$ cat src/rtl/ones_pkg.sv
// Shared definitions for the count-ones datapath: FSM state type and the
// width helpers used by both the count-ones stage and the frame accumulator.
package ones_pkg;

    typedef enum logic {
        ACCUM,
        HOLD
    } state_e;

    function automatic int unsigned count_width(input int unsigned width);
        return $clog2(width + 1);
    endfunction

    function automatic int unsigned sum_width(input int unsigned width,
                                              input int unsigned frame_len);
        return $clog2(width * frame_len + 1);
    endfunction

    function automatic int unsigned words_width(input int unsigned frame_len);
        return $clog2(frame_len + 1);
    endfunction

endpackage

$ cat src/rtl/ones_frame_accumulator.sv
// Sums per-word popcounts over frames of up to FRAME_LEN words and presents
// the frame total, word count and threshold flag on a registered handshake.
module ones_frame_accumulator
    import ones_pkg::*;
#(
    parameter int unsigned WIDTH     = 8,
    parameter int unsigned FRAME_LEN = 16,
    parameter int unsigned THRESHOLD = WIDTH * FRAME_LEN / 2
) (
    input  logic                                      clk,
    input  logic                                      rst,
    input  logic                                      in_valid,
    input  logic [count_width(WIDTH)-1:0]             in_count,
    input  logic                                      in_last,
    output logic                                      in_ready,
    output logic                                      out_valid,
    input  logic                                      out_ready,
    output logic [sum_width(WIDTH, FRAME_LEN)-1:0]    out_sum,
    output logic [words_width(FRAME_LEN)-1:0]         out_words,
    output logic                                      out_above,
    output logic                                      err
);

    localparam int unsigned CW = count_width(WIDTH);
    localparam int unsigned SW = sum_width(WIDTH, FRAME_LEN);
    localparam int unsigned NW = words_width(FRAME_LEN);

    localparam logic [CW-1:0] COUNT_MAX = CW'(WIDTH);
    localparam logic [NW-1:0] LEN_W     = NW'(FRAME_LEN);
    localparam logic [SW:0]   THR_W     = (SW + 1)'(THRESHOLD);

    state_e        state_q;
    logic [SW-1:0] acc_q;
    logic [NW-1:0] words_q;
    logic          out_valid_q;
    logic [SW-1:0] out_sum_q;
    logic [NW-1:0] out_words_q;
    logic          out_above_q;
    logic          err_q;

    logic          fire;
    logic          bad_count;
    logic [CW-1:0] count_c;
    logic [SW-1:0] acc_d;
    logic [NW-1:0] words_d;
    logic          close;
    logic          above_d;

    assign in_ready = (state_q == ACCUM) || out_ready;
    assign fire     = in_valid && in_ready;

    // acc/words are always zero in HOLD, so one adder serves both the
    // in-frame beat and the first beat of a frame accepted during HOLD.
    always_comb begin
        bad_count = in_count > COUNT_MAX;
        count_c   = bad_count ? COUNT_MAX : in_count;
        acc_d     = acc_q + SW'(count_c);
        words_d   = words_q + NW'(1);
        close     = in_last || (words_d == LEN_W);
        above_d   = {1'b0, acc_d} > THR_W;
    end

    always_ff @(posedge clk) begin
        if (rst) begin
            state_q     <= ACCUM;
            acc_q       <= '0;
            words_q     <= '0;
            out_valid_q <= 1'b0;
            out_sum_q   <= '0;
            out_words_q <= '0;
            out_above_q <= 1'b0;
            err_q       <= 1'b0;
        end else begin
            if (fire && bad_count) begin
                err_q <= 1'b1;
            end
            if (state_q == HOLD && out_ready && !fire) begin
                out_valid_q <= 1'b0;
                state_q     <= ACCUM;
            end else if (fire) begin
                if (close) begin
                    out_valid_q <= 1'b1;
                    out_sum_q   <= acc_d;
                    out_words_q <= words_d;
                    out_above_q <= above_d;
                    acc_q       <= '0;
                    words_q     <= '0;
                    state_q     <= HOLD;
                end else begin
                    out_valid_q <= 1'b0;
                    acc_q       <= acc_d;
                    words_q     <= words_d;
                    state_q     <= ACCUM;
                end
            end
        end
    end

    assign out_valid = out_valid_q;
    assign out_sum   = out_sum_q;
    assign out_words = out_words_q;
    assign out_above = out_above_q;
    assign err       = err_q;

endmodule
$ cat config.mk
export PLATFORM = ihp-sg13g2
export DESIGN_NAME = ones_frame_accumulator
export DESIGN_NICKNAME = d
export VERILOG_FILES = /design/src/rtl/ones_pkg.sv /design/src/rtl/ones_frame_accumulator.sv
export SDC_FILE = /design/constraint.sdc
export NUM_CORES = 1
export LEC_CHECK = 0
export ABC_AREA = 1
export ABC_CLOCK_PERIOD_IN_PS = 3000
export BUFFER_PORTS_ARGS = -buffer_cell sg13g2_buf_2
export CAP_MARGIN = 20
export CORE_UTILIZATION = 45
export CTS_BUF_LIST = sg13g2_buf_4 sg13g2_buf_8 sg13g2_buf_16
export CTS_CLUSTER_SIZE = 8
export DETAILED_ROUTE_END_ITERATION = 7
export GPL_ROUTABILITY_DRIVEN = 0
export PLACE_DENSITY = 0.64
export SLEW_MARGIN = 15
export SYNTH_ARGS = -nofsm -noshare
export SYNTH_HDL_FRONTEND = slang
export SYNTH_SLANG_ARGS = --single-unit
$ cat constraint.sdc
create_clock -name clk -period 3 [get_ports clk]
set_input_delay 0.15 -clock clk [delete_from_list [all_inputs] [get_ports clk]]
set_output_delay 0.15 -clock clk [all_outputs]
set_load 0.005 [all_outputs]
### Word level (Yosys, flattened, before mapping)

Index checks and enable logic that the tools add are counted.
Widths: inputs -> output; s select.

* bits in registers: 29
* input port bits: 9
* output and inout port bits: 17

* $add $sub $neg: 2
* magnitude comparators: 2
* eq/ne operators: 1
* muxes and demuxes: 4
* bitwise gates (word level): 2
* reduce and logical (&&, ||, !) cells: 10

Operators by type and width (number)
* $add 8x4->8: 1
* $gt 8x7->1 const B: 1
* $mux 8: 1
* $add 5x1->5 const B: 1
* $eq 5x5->1 const B: 1
* $mux 5: 1
* $gt 4x4->1 const B: 1
* $logic_and 1x1->1: 4
* $mux 4: 1
* $reduce_and 3->1: 1
* $logic_or 1x1->1: 2
* $not 1->1: 2
* $reduce_and 2->1: 1
* $reduce_or 2->1: 1
* $logic_not 1->1: 1
* $mux 1: 1

### Logic depth before layout (Yosys ltp)

Gate-level depths: netlist (run 1).

* word-level depth: 7
* mapped depth: 13
* gate-level depth less buffers: 13

### Worst setup path before layout (run 1)

No wires, ideal clock.

* path type: register -> register
* start: reg acc_q[0]
* end: reg out_above_q (netlist: out_above)
* arrival: 1.070 ns
* setup slack: 1.813 ns
* stages on the path, launching flop included: 12
* buffers on the path: 0
* cell sequence: dfrbpq_1 nand3_1 o21ai_1 nand2_1 nand2_2 nand2_2 nand2_2 nand4_1 nand2_1 nand3_1 nor2_1 nor2b_1

* cells in the longest elaborated chain, start to end: 2

RTL lines
* start: declaration: RTL line ones_frame_accumulator.sv:33 `logic [SW-1:0] acc_q;`
* start signal: assignment: RTL line ones_frame_accumulator.sv:66 `acc_q <= '0;`
* start signal: assignment: RTL line ones_frame_accumulator.sv:86 `acc_q <= '0;`
* start signal: assignment: RTL line ones_frame_accumulator.sv:91 `acc_q <= acc_d;`
* $add 8x4->8: RTL line ones_frame_accumulator.sv:57 `acc_d = acc_q + SW'(count_c);`
* $gt 8x7->1: RTL line ones_frame_accumulator.sv:60 `above_d = {1'b0, acc_d} > THR_W;`
* end signal: assignment: RTL line ones_frame_accumulator.sv:85 `out_above_q <= above_d;`
* end: declaration: RTL line ones_frame_accumulator.sv:38 `logic out_above_q;`

Every way passes these cells.
A chain may end at the register's enable or synchronous reset.

### Worst setup path in the final report (run 1)

* start: reg words_q[0]
* end: reg out_sum_q[4] (netlist: out_sum[4])

* cells in the longest elaborated chain, start to end: 4

RTL lines
* start: declaration: RTL line ones_frame_accumulator.sv:34 `logic [NW-1:0] words_q;`
* start signal: assignment: RTL line ones_frame_accumulator.sv:92 `words_q <= words_d;`
* $add 5x1->5: RTL line ones_frame_accumulator.sv:58 `words_d = words_q + NW'(1);`
* $eq 5x5->1: RTL line ones_frame_accumulator.sv:59 `close = in_last || (words_d == LEN_W);`
* $logic_or 1x1->1: RTL line ones_frame_accumulator.sv:59
* $reduce_and 3->1 (no line)
* end signal: assignment: RTL line ones_frame_accumulator.sv:69 `out_sum_q <= '0;`
* end signal: assignment: RTL line ones_frame_accumulator.sv:83 `out_sum_q <= acc_d;`
* end: declaration: RTL line ones_frame_accumulator.sv:36 `logic [SW-1:0] out_sum_q;`

Every way passes these cells.

==> results of run 1 <==
[stage by stage]
stage | area, µm² | utilization (%) | hold slack (ns) | std cells
floorplan | 2900 | - | 0.203 | 206
global placement | 3130 | 53.9 | 0.275 | 232
detailed placement | 3130 | 53.9 | 0.284 | 232
CTS | 3270 | 56.4 | 0.147 | 244
global route | 3270 | 56.4 | 0.145 | 244
finish | 3270 | 56.4 | 0.160 | 244
[report_power, final]
part / switching [W] / internal (W)
combinational: 0.0000365 / 0.0000239
sequential: 0.00000603 / 0.000543
clock: 0.0000956 / 0.000112
[area by class of cell]
class	count	share of cell area (%)
clock buffer	9	3.99
clock inverter	3	0.499
inverter	21	3.88
multi-input combinational	121	33.4
sequential	29	43.4
tie	29	6.43
timing repair buffer	32	8.48
[logic make-up after synthesis]
kind of cell,Yosys count,share of synthesized area [%]
AOI/OAI and AO/OA,47,15.8
DFF,29,52.7
and+or+nand+nor,64,19.3
buffers and inverters,27,6.59
other,1,0.269
xor gates and xnor gates,10,5.38
[final timing paths]
path	cells past startpoint	slack (ns)	from	endpoint
setup / recovery	10	1.39	words_q[0]	out_sum[4]
hold / removal	3	0.16	in_valid	out_valid
setup reg to reg	10	1.39	words_q[0]	out_sum[4]
hold reg to reg	2	0.29	out_sum[0]	out_sum[0]
[sequential cells by signal, indices dropped and copies added (netlist names)]
name       count
acc_q          8
err            1
out_above      1
out_sum        8
out_valid      1
out_words      5
words_q        5
[per-layer routing]
metal	up-vias	GRT usage [%]	wire length [µm]
Metal5	-	0	0
Metal2	558	15.5	2610
Metal1	704	-	-
Metal3	29	8.96	1870
Metal4	0	0	121
[cell usage after synthesis]
library cell,n
a21oi_1,31
and2_1,1
buf_1,5
buf_4,1
dfrbpq_1,29
inv_1,20
inv_8,1
nand2_1,31
nand2_2,3
nand2b_1,4
nand3_1,7
nand3b_1,1
nand4_1,1
nor2_1,8
nor2b_1,5
nor3_1,3
o21ai_1,16
tiehi,1
xnor2_1,5
xor2_1,5
[worst max-delay path, stage by stage (launching register included)]
cell and delay [ns]:
dfrbpq_1 0.22, nand2_1 0.09, nor2b_1 0.11, nand2_1 0.12, nor2_1 0.10, inv_1 0.05, a21oi_1 0.22, buf_1 0.23
buf_1 0.18, o21ai_1 0.08, a21oi_1 0.08
==> metrics, run 1 <==
critical path class flip-flop to flip-flop; Worst Path Required 3.09 ns; Avg Inst Size Synth 15.2 µm²; drt drc 0; total gr overflow 0; CP endpoint kind flip-flop; via count 1291; GRT Overall Usage 5.91%; IO buf count 25; final net count 252; final hold viol count 0; num ports 26; status completed; Startpoint Class flip-flop; Routed WL per cell 18.9 µm; Hold Path Class input port to flip-flop; number of maximum-capacitance violations 0; largest net degree at the start of global routing 9; vias in the first global route 1319; Slew @ Worst Pin 0.280 ns; clock sink count 29; area of the multi-input gates 1090 µm²; post-synth cell types 20; pins over their fanout limit 0; CP arrival 1.70 ns; Leak 171 nW; Yosys warnings 1; period utilization 53.7%; synth-to-layout area growth 21.4%; Post-Synthesis Cells 178; FF/Latch Area 1420 µm²; initial antenna violation count 0; setup repair bufs after CTS 0; # setup viols final 0; # resized after CTS 0; Fmax achieved 620 MHz; FF+latch count, synth 29; share of cells above drive strength 1 15.6%; setup TNS 0 ns; hpwl dp 3.62 mm; CTS root buf buf_4; Vias per Instance 5.29; htree depth 3; tap cells 0; drt first pass iters 4; PD cells 250 nW/µm²; area share of the largest cell type after synthesis 52.7%; crit path time final 1.61 ns; filler instances 331; Max Fanout on Critical Path 8; Synth area leader dfrbpq_1; CTS tree built; synth top area cells dfrbpq_1 53%, a21oi_1 10%, nand2_1 8.3%; core box area 5810 µm²; clock skew 0.00452 ns; Tot Pwr 0.000818 W; row count 20; clock buffer depth 2; most frequent cells in the layout 31 x a21oi_1, 31 x nand2_1, 29 x dfrbpq_1, 29 x tiehi, 25 x buf_2; DIE AREA 12600 µm²; Max Slew Vio Count 0; Slew HR 88.9%; sequential area share after synthesis 52.7%; Final Worst Setup Slack 1.39 ns; Die W 112 µm; cts hold-fix bufs 0; dpl ws 1.42 ns; CTS buffer count 9; initial drt markers 107; Post-DRT Antenna Nets 0; # diodes 0; clock transition at the registers of the reported paths 0.04 ns; Clk Latency, worst-skew pair 0.22 ns; RSZ-0062 raised after global routing false; Post-Syn Area 2700 µm²; Routed WL 4.61 mm; first-pass GRT wire length 7.96 mm; die height 112 µm; Initial Util 46.5%; VDD IR-drop max 0.00196 V
No activity file was read; power rests on OpenSTA's default activity.
==> inputs of run 2 (changes only) <==
Settings changed: ABC_CLOCK_PERIOD_IN_PS 3000 to 1500.
Clock period 3 ns to 1.5 ns, I/O delays scaled along.
==> metrics, run 2 (synthesized netlist as in run 1, its figures left out) <==
Fmax achieved 760 MHz (was 620 MHz); die height 112 µm (unchanged); Leak 168 nW (was 171 nW); Initial Util 46.5% (unchanged); drt drc 0 (unchanged); crit path time final 1.32 ns (was 1.61 ns); commonest non-fill, non-tap cell in the layout nand2_1; Max Fanout on Critical Path 4 (was 8); DIE AREA 12600 µm² (unchanged); Slew HR 92.1% (was 88.9%); clock transition at the registers of the reported paths 0.04 ns (about the same); Max Slew Vio Count 0 (unchanged); Vias per Instance 5.13 (was 5.29); clock buffer depth 2 (unchanged); clock sink count 29 (unchanged); Post-DRT Antenna Nets 0 (unchanged); core box area 5810 µm² (unchanged); hold_sp rst (was in_valid); Die W 112 µm (unchanged); dpl ws 0.0491 ns (was 1.42 ns); Clk Latency, worst-skew pair 0.22 ns (about the same); final net count 255 (was 252); pins over their fanout limit 0 (unchanged); htree depth 3 (unchanged); worst r2r src acc_q[0] (was words_q[0]); final hold viol count 0 (unchanged); num ports 26 (unchanged); Metal3 usage 8.09% (was 8.96%); Final Worst Setup Slack 0.183 ns (was 1.39 ns); period utilization 87.8% (was 53.7%); drt first pass iters 4 (unchanged); Startpoint Class flip-flop (unchanged); share of cells above drive strength 1 17.0% (was 15.6%); CP endpoint kind flip-flop (unchanged); hpwl dp 3.76 mm (was 3.62 mm); CTS tree built (unchanged); first-pass GRT wire length 7.57 mm (was 7.96 mm); Metal4 Use GR 0% (unchanged); GRT Overall Usage 5.62% (was 5.91%); Metal2 Use GR 15.3% (was 15.5%); largest net degree at the start of global routing 9 (unchanged); row count 20 (unchanged); CTS buffer count 9 (unchanged); initial drt markers 55 (was 107); CTS root buf buf_4 (unchanged); grt peak-use layer Metal2 (unchanged); critical path class flip-flop to flip-flop (unchanged); Setup crit start acc_q[0] (was words_q[0]); total gr overflow 0 (unchanged); # diodes 0 (unchanged); vias in the first global route 1297 (was 1319); setup TNS 0 ns (unchanged); via count 1266 (was 1291); IO buf count 25 (unchanged); # setup viols final 0 (unchanged); status completed (unchanged); PD cells 495 nW/µm² (was 250 nW/µm²); Hold Path Class input port to flip-flop (unchanged); VDD IR-drop max 0.00316 V (was 0.00196 V); RSZ-0062 raised after global routing false (unchanged); tap cells 0 (unchanged); CP arrival 1.42 ns (was 1.70 ns); Slew @ Worst Pin 0.197 ns (was 0.280 ns); Routed WL 4.65 mm (was 4.61 mm); Routed WL per cell 18.8 µm (was 18.9 µm); number of maximum-capacitance violations 0 (unchanged); cts hold-fix bufs 0 (unchanged); most frequent cells in the layout 31 x nand2_1, 30 x a21oi_1, 29 x dfrbpq_1, 29 x tiehi, 27 x buf_2 (was 31 x a21oi_1, 31 x nand2_1, 29 x dfrbpq_1, 29 x tiehi, 25 x buf_2); post-layout util 57.0% (was 56.4%); initial antenna violation count 0 (unchanged); clock skew 0.00287 ns (was 0.00452 ns); synth-to-layout area growth 22.6% (was 21.4%); Worst Path Required 1.61 ns (was 3.09 ns)
==> run 2: metrics by stage <==
stage          instance area, µm²  hold slack, ns  total power (W)  cells
2_1_floorplan                2900           0.128          0.00118    206
3_3_place_gp                 3140           0.270          0.00123    234
3_5_place_dp                 3140           0.274          0.00123    234
4_1_cts                      3290          0.0437          0.00165    246
5_1_grt                      3310          0.0435          0.00170    247
6_report                     3310          0.0483          0.00164    247
==> run 2: path summary, 6_finish.rpt <==
path,end,slack (ns),cells past startpoint
max reg2reg,out_above,0.18,11
min,words_q[1],0.05,2
max,out_above,0.18,11
min reg2reg,out_sum[0],0.29,2
==> run 2: layer usage <==
| metal | up-vias | routed length (µm) |
|---|---|---|
| Metal1 | 712 | - |
| Metal2 | 535 | 2800 |
| Metal3 | 19 | 1770 |
| Metal4 | 0 | 83 |
| Metal5 | - | 0 |
==> run 2: cell type report <==
cell class | instances | area, µm²
clock inverters | 3 | 16.3
repair buffers | 35 | 303
fillers | 337 | 2500
tie cells | 29 | 210
clock buffers | 9 | 131
multi-input cells | 121 | 1100
inverters | 21 | 129
flip-flops and latches | 29 | 1420
==> run 2: power by group <==
| part | switching, W | internal, W | total (W) |
|---|---|---|---|
| Clock | 0.000190 | 0.000225 | 0.000415 |
| Combinational | 0.0000742 | 0.0000502 | 0.000124 |
| Sequential | 0.0000119 | 0.00109 | 0.00110 |
==> run 2: what timing repair did <==
action                     CTS  global route
setup buffers                0             1
setup endpoints to repair    0            14
resized for setup            0             3
==> run 2: worst max-delay path, cell delays in order, from the launching register on <==
cell	delay, ns
dfrbpq_1	0.20
nand3_1	0.15
o21ai_1	0.15
nand2_1	0.09
nand2_2	0.05
nand2_2	0.05
nand2_2	0.05
nand4_1	0.18
nand2_1	0.07
nand3_1	0.10
nor2_1	0.07
nor2b_1	0.04
==> inputs of run 3 (changes only) <==
Settings changed: MAX_ROUTING_LAYER set to Metal4.
==> metrics, run 3 (synthesized netlist as in run 1, its figures left out) <==
core box area 5810 µm² (unchanged); Reg-to-Reg End out_above (unchanged); Pint 0.00136 W (about the same); clock buffer depth 2 (unchanged); final hold viol count 0 (unchanged); drt drc 0 (unchanged); Tot Pwr 0.00164 W (about the same); Clk Latency, worst-skew pair 0.22 ns (about the same); status completed (unchanged); Hold EP words_q[1] (unchanged); Initial Util 46.5% (unchanged); CTS root buf buf_4 (unchanged); switch share 16.8% (was 16.9%); largest net degree at the start of global routing 9 (unchanged); most frequent cell on the critical path nand2_2 (unchanged); cts hold-fix bufs 0 (unchanged); Routed WL per cell 18.9 µm (was 18.8 µm); worst r2r src acc_q[0] (unchanged); first-pass GRT wire length 7.60 mm (was 7.57 mm); number of maximum-capacitance violations 0 (unchanged); Routed WL 4.66 mm (was 4.65 mm); Vias per Instance 5.09 (was 5.13); htree depth 3 (unchanged); Max Fanout on Critical Path 4 (unchanged); Startpoint Class flip-flop (unchanged); NetSw 0.000275 W (was 0.000276 W); clock group share of total power 25.3% (about the same); via count 1256 (was 1266); dpl ws 0.0491 ns (unchanged); period utilization 87.7% (was 87.8%); Metal4 WL 72 µm (was 83 µm); PD cells 495 nW/µm² (about the same); most frequent cells in the layout 31 x nand2_1, 30 x a21oi_1, 29 x dfrbpq_1, 29 x tiehi, 27 x buf_2 (unchanged); row count 20 (unchanged); crit path time final 1.32 ns (about the same); commonest non-fill, non-tap cell in the layout nand2_1 (unchanged); Post-DRT Antenna Nets 0 (unchanged); clock sink count 29 (unchanged); setup TNS 0 ns (unchanged); Metal3 WL 1.77 mm (about the same); CP endpoint kind flip-flop (unchanged); Slew @ Worst Pin 0.197 ns (about the same); Max Slew Vio Count 0 (unchanged); Hold Path Class input port to flip-flop (unchanged); initial antenna violation count 0 (unchanged); Worst Path Required 1.61 ns (about the same); CP Cell Sequence nand3_1 -> o21ai_1 -> nand2_1 -> nand2_2 -> nand2_2 -> nand2_2 -> nand4_1 -> nand2_1 -> nand3_1 -> nor2_1 -> nor2b_1 (unchanged); pins over their fanout limit 0 (unchanged); IO buf count 25 (unchanged); Fmax achieved 760 MHz (about the same); CP arrival 1.42 ns (about the same); # diodes 0 (unchanged); Final Worst Setup Slack 0.184 ns (was 0.183 ns); GRT Overall Usage 7.84% (was 5.62%); Combinational Power Share 7.6% (about the same); die height 112 µm (unchanged); Max stage delay on crit path 0.20 ns (about the same); r2r setup slk 0.18 ns (about the same); Die W 112 µm (unchanged); VDD IR-drop max 0.00316 V (about the same); hpwl dp 3.76 mm (unchanged); synth-to-layout area growth 22.6% (unchanged); CTS buffer count 9 (unchanged); Metal2 Wirelength 2.81 mm (was 2.80 mm); clock transition at the registers of the reported paths 0.04 ns (about the same); num ports 26 (unchanged); CTS tree built (unchanged); post-layout util 57.0% (unchanged); hold_sp rst (unchanged); critical path class flip-flop to flip-flop (unchanged); final net count 255 (unchanged); critical path's slowest cell dfrbpq_1 (unchanged); RSZ-0062 raised after global routing false (unchanged); initial drt markers 54 (was 55); # setup viols final 0 (unchanged); Slew HR 92.1% (about the same); Hold Crit Depth 2 (unchanged); Top Metal Used Metal4 (unchanged); total gr overflow 0 (unchanged); Leak 168 nW (unchanged); share of cells above drive strength 1 17.0% (unchanged); vias in the first global route 1308 (was 1297); Reg2Reg Depth 11 (unchanged); drt first pass iters 4 (unchanged); tap cells 0 (unchanged); Seq pwr share 67.1% (about the same); DIE AREA 12600 µm² (unchanged); clock skew 0.00349 ns (was 0.00287 ns)
[run 3: cell counts in the layout (fill, tap and decap cells not counted)]
No cell type changed its count.
[run 3: worst max path at each step]
stage / startpoint / end / slack (ns) / cells past startpoint
6_report: acc_q[0] / out_above / 0.18 / 11
5_1_grt: words_q[0] / out_words[1] / 0.02 / 9
4_1_cts: words_q[0] / out_above / 0.03 / 9
3_5_place_dp: words_q[0] / out_above / 0.05 / 9
3_3_place_gp: words_q[0] / out_above / 0.01 / 9
2_1_floorplan: acc_q[0] / out_above / 0.31 / 11
[run 3: worst max-delay path: cells and delay by family, from the launching register on]
| kind | cells | cell delay [ns] |
|---|---|---|
| AOI/OAI and AO/OA | 1 | 0.15 |
| DFF | 1 | 0.20 |
| and+or+nand+nor | 10 | 0.85 |
[run 3: per-layer routing]
| metal | global-route usage [%] | vias up |
|---|---|---|
| Metal5 | - | - |
| Metal4 | 0 | 0 |
| Metal3 | 8.09 | 15 |
| Metal2 | 15.3 | 531 |
| Metal1 | - | 710 |
[run 3: layout make-up]
| type | count | area (µm²) |
|---|---|---|
| inverters | 21 | 129 |
| flip-flops and latches | 29 | 1420 |
| clock buffers | 9 | 131 |
| fillers | 337 | 2500 |
| clock inverters | 3 | 16.3 |
| repair buffers | 35 | 303 |
| multi-input cells | 121 | 1100 |
| tie cells | 29 | 210 |
[run 3: stage by stage]
step                      area, µm²  hold slack [ns]  instances
after CTS                      3290           0.0437        246
after global placement         3140            0.270        234
after detailed placement       3140            0.274        234
after global routing           3310           0.0435        247
after floorplan                2900            0.128        206
final                          3310           0.0457        247
[run 3: timing repair]
action,4_1_cts,5_1_grt
gates resized for setup,0,3
setup buffers,0,1
setup endpoints to repair,0,14
[run 3: power groups by stage]
stage | sequential (W) | clock, W | combinational (W)
floorplan | 0.00111 | 0 | 0.0000713
global placement | 0.00111 | 0 | 0.000123
detailed placement | 0.00111 | 0 | 0.000124
CTS | 0.00110 | 0.000428 | 0.000125
global route | 0.00110 | 0.000462 | 0.000142
finish | 0.00110 | 0.000414 | 0.000124
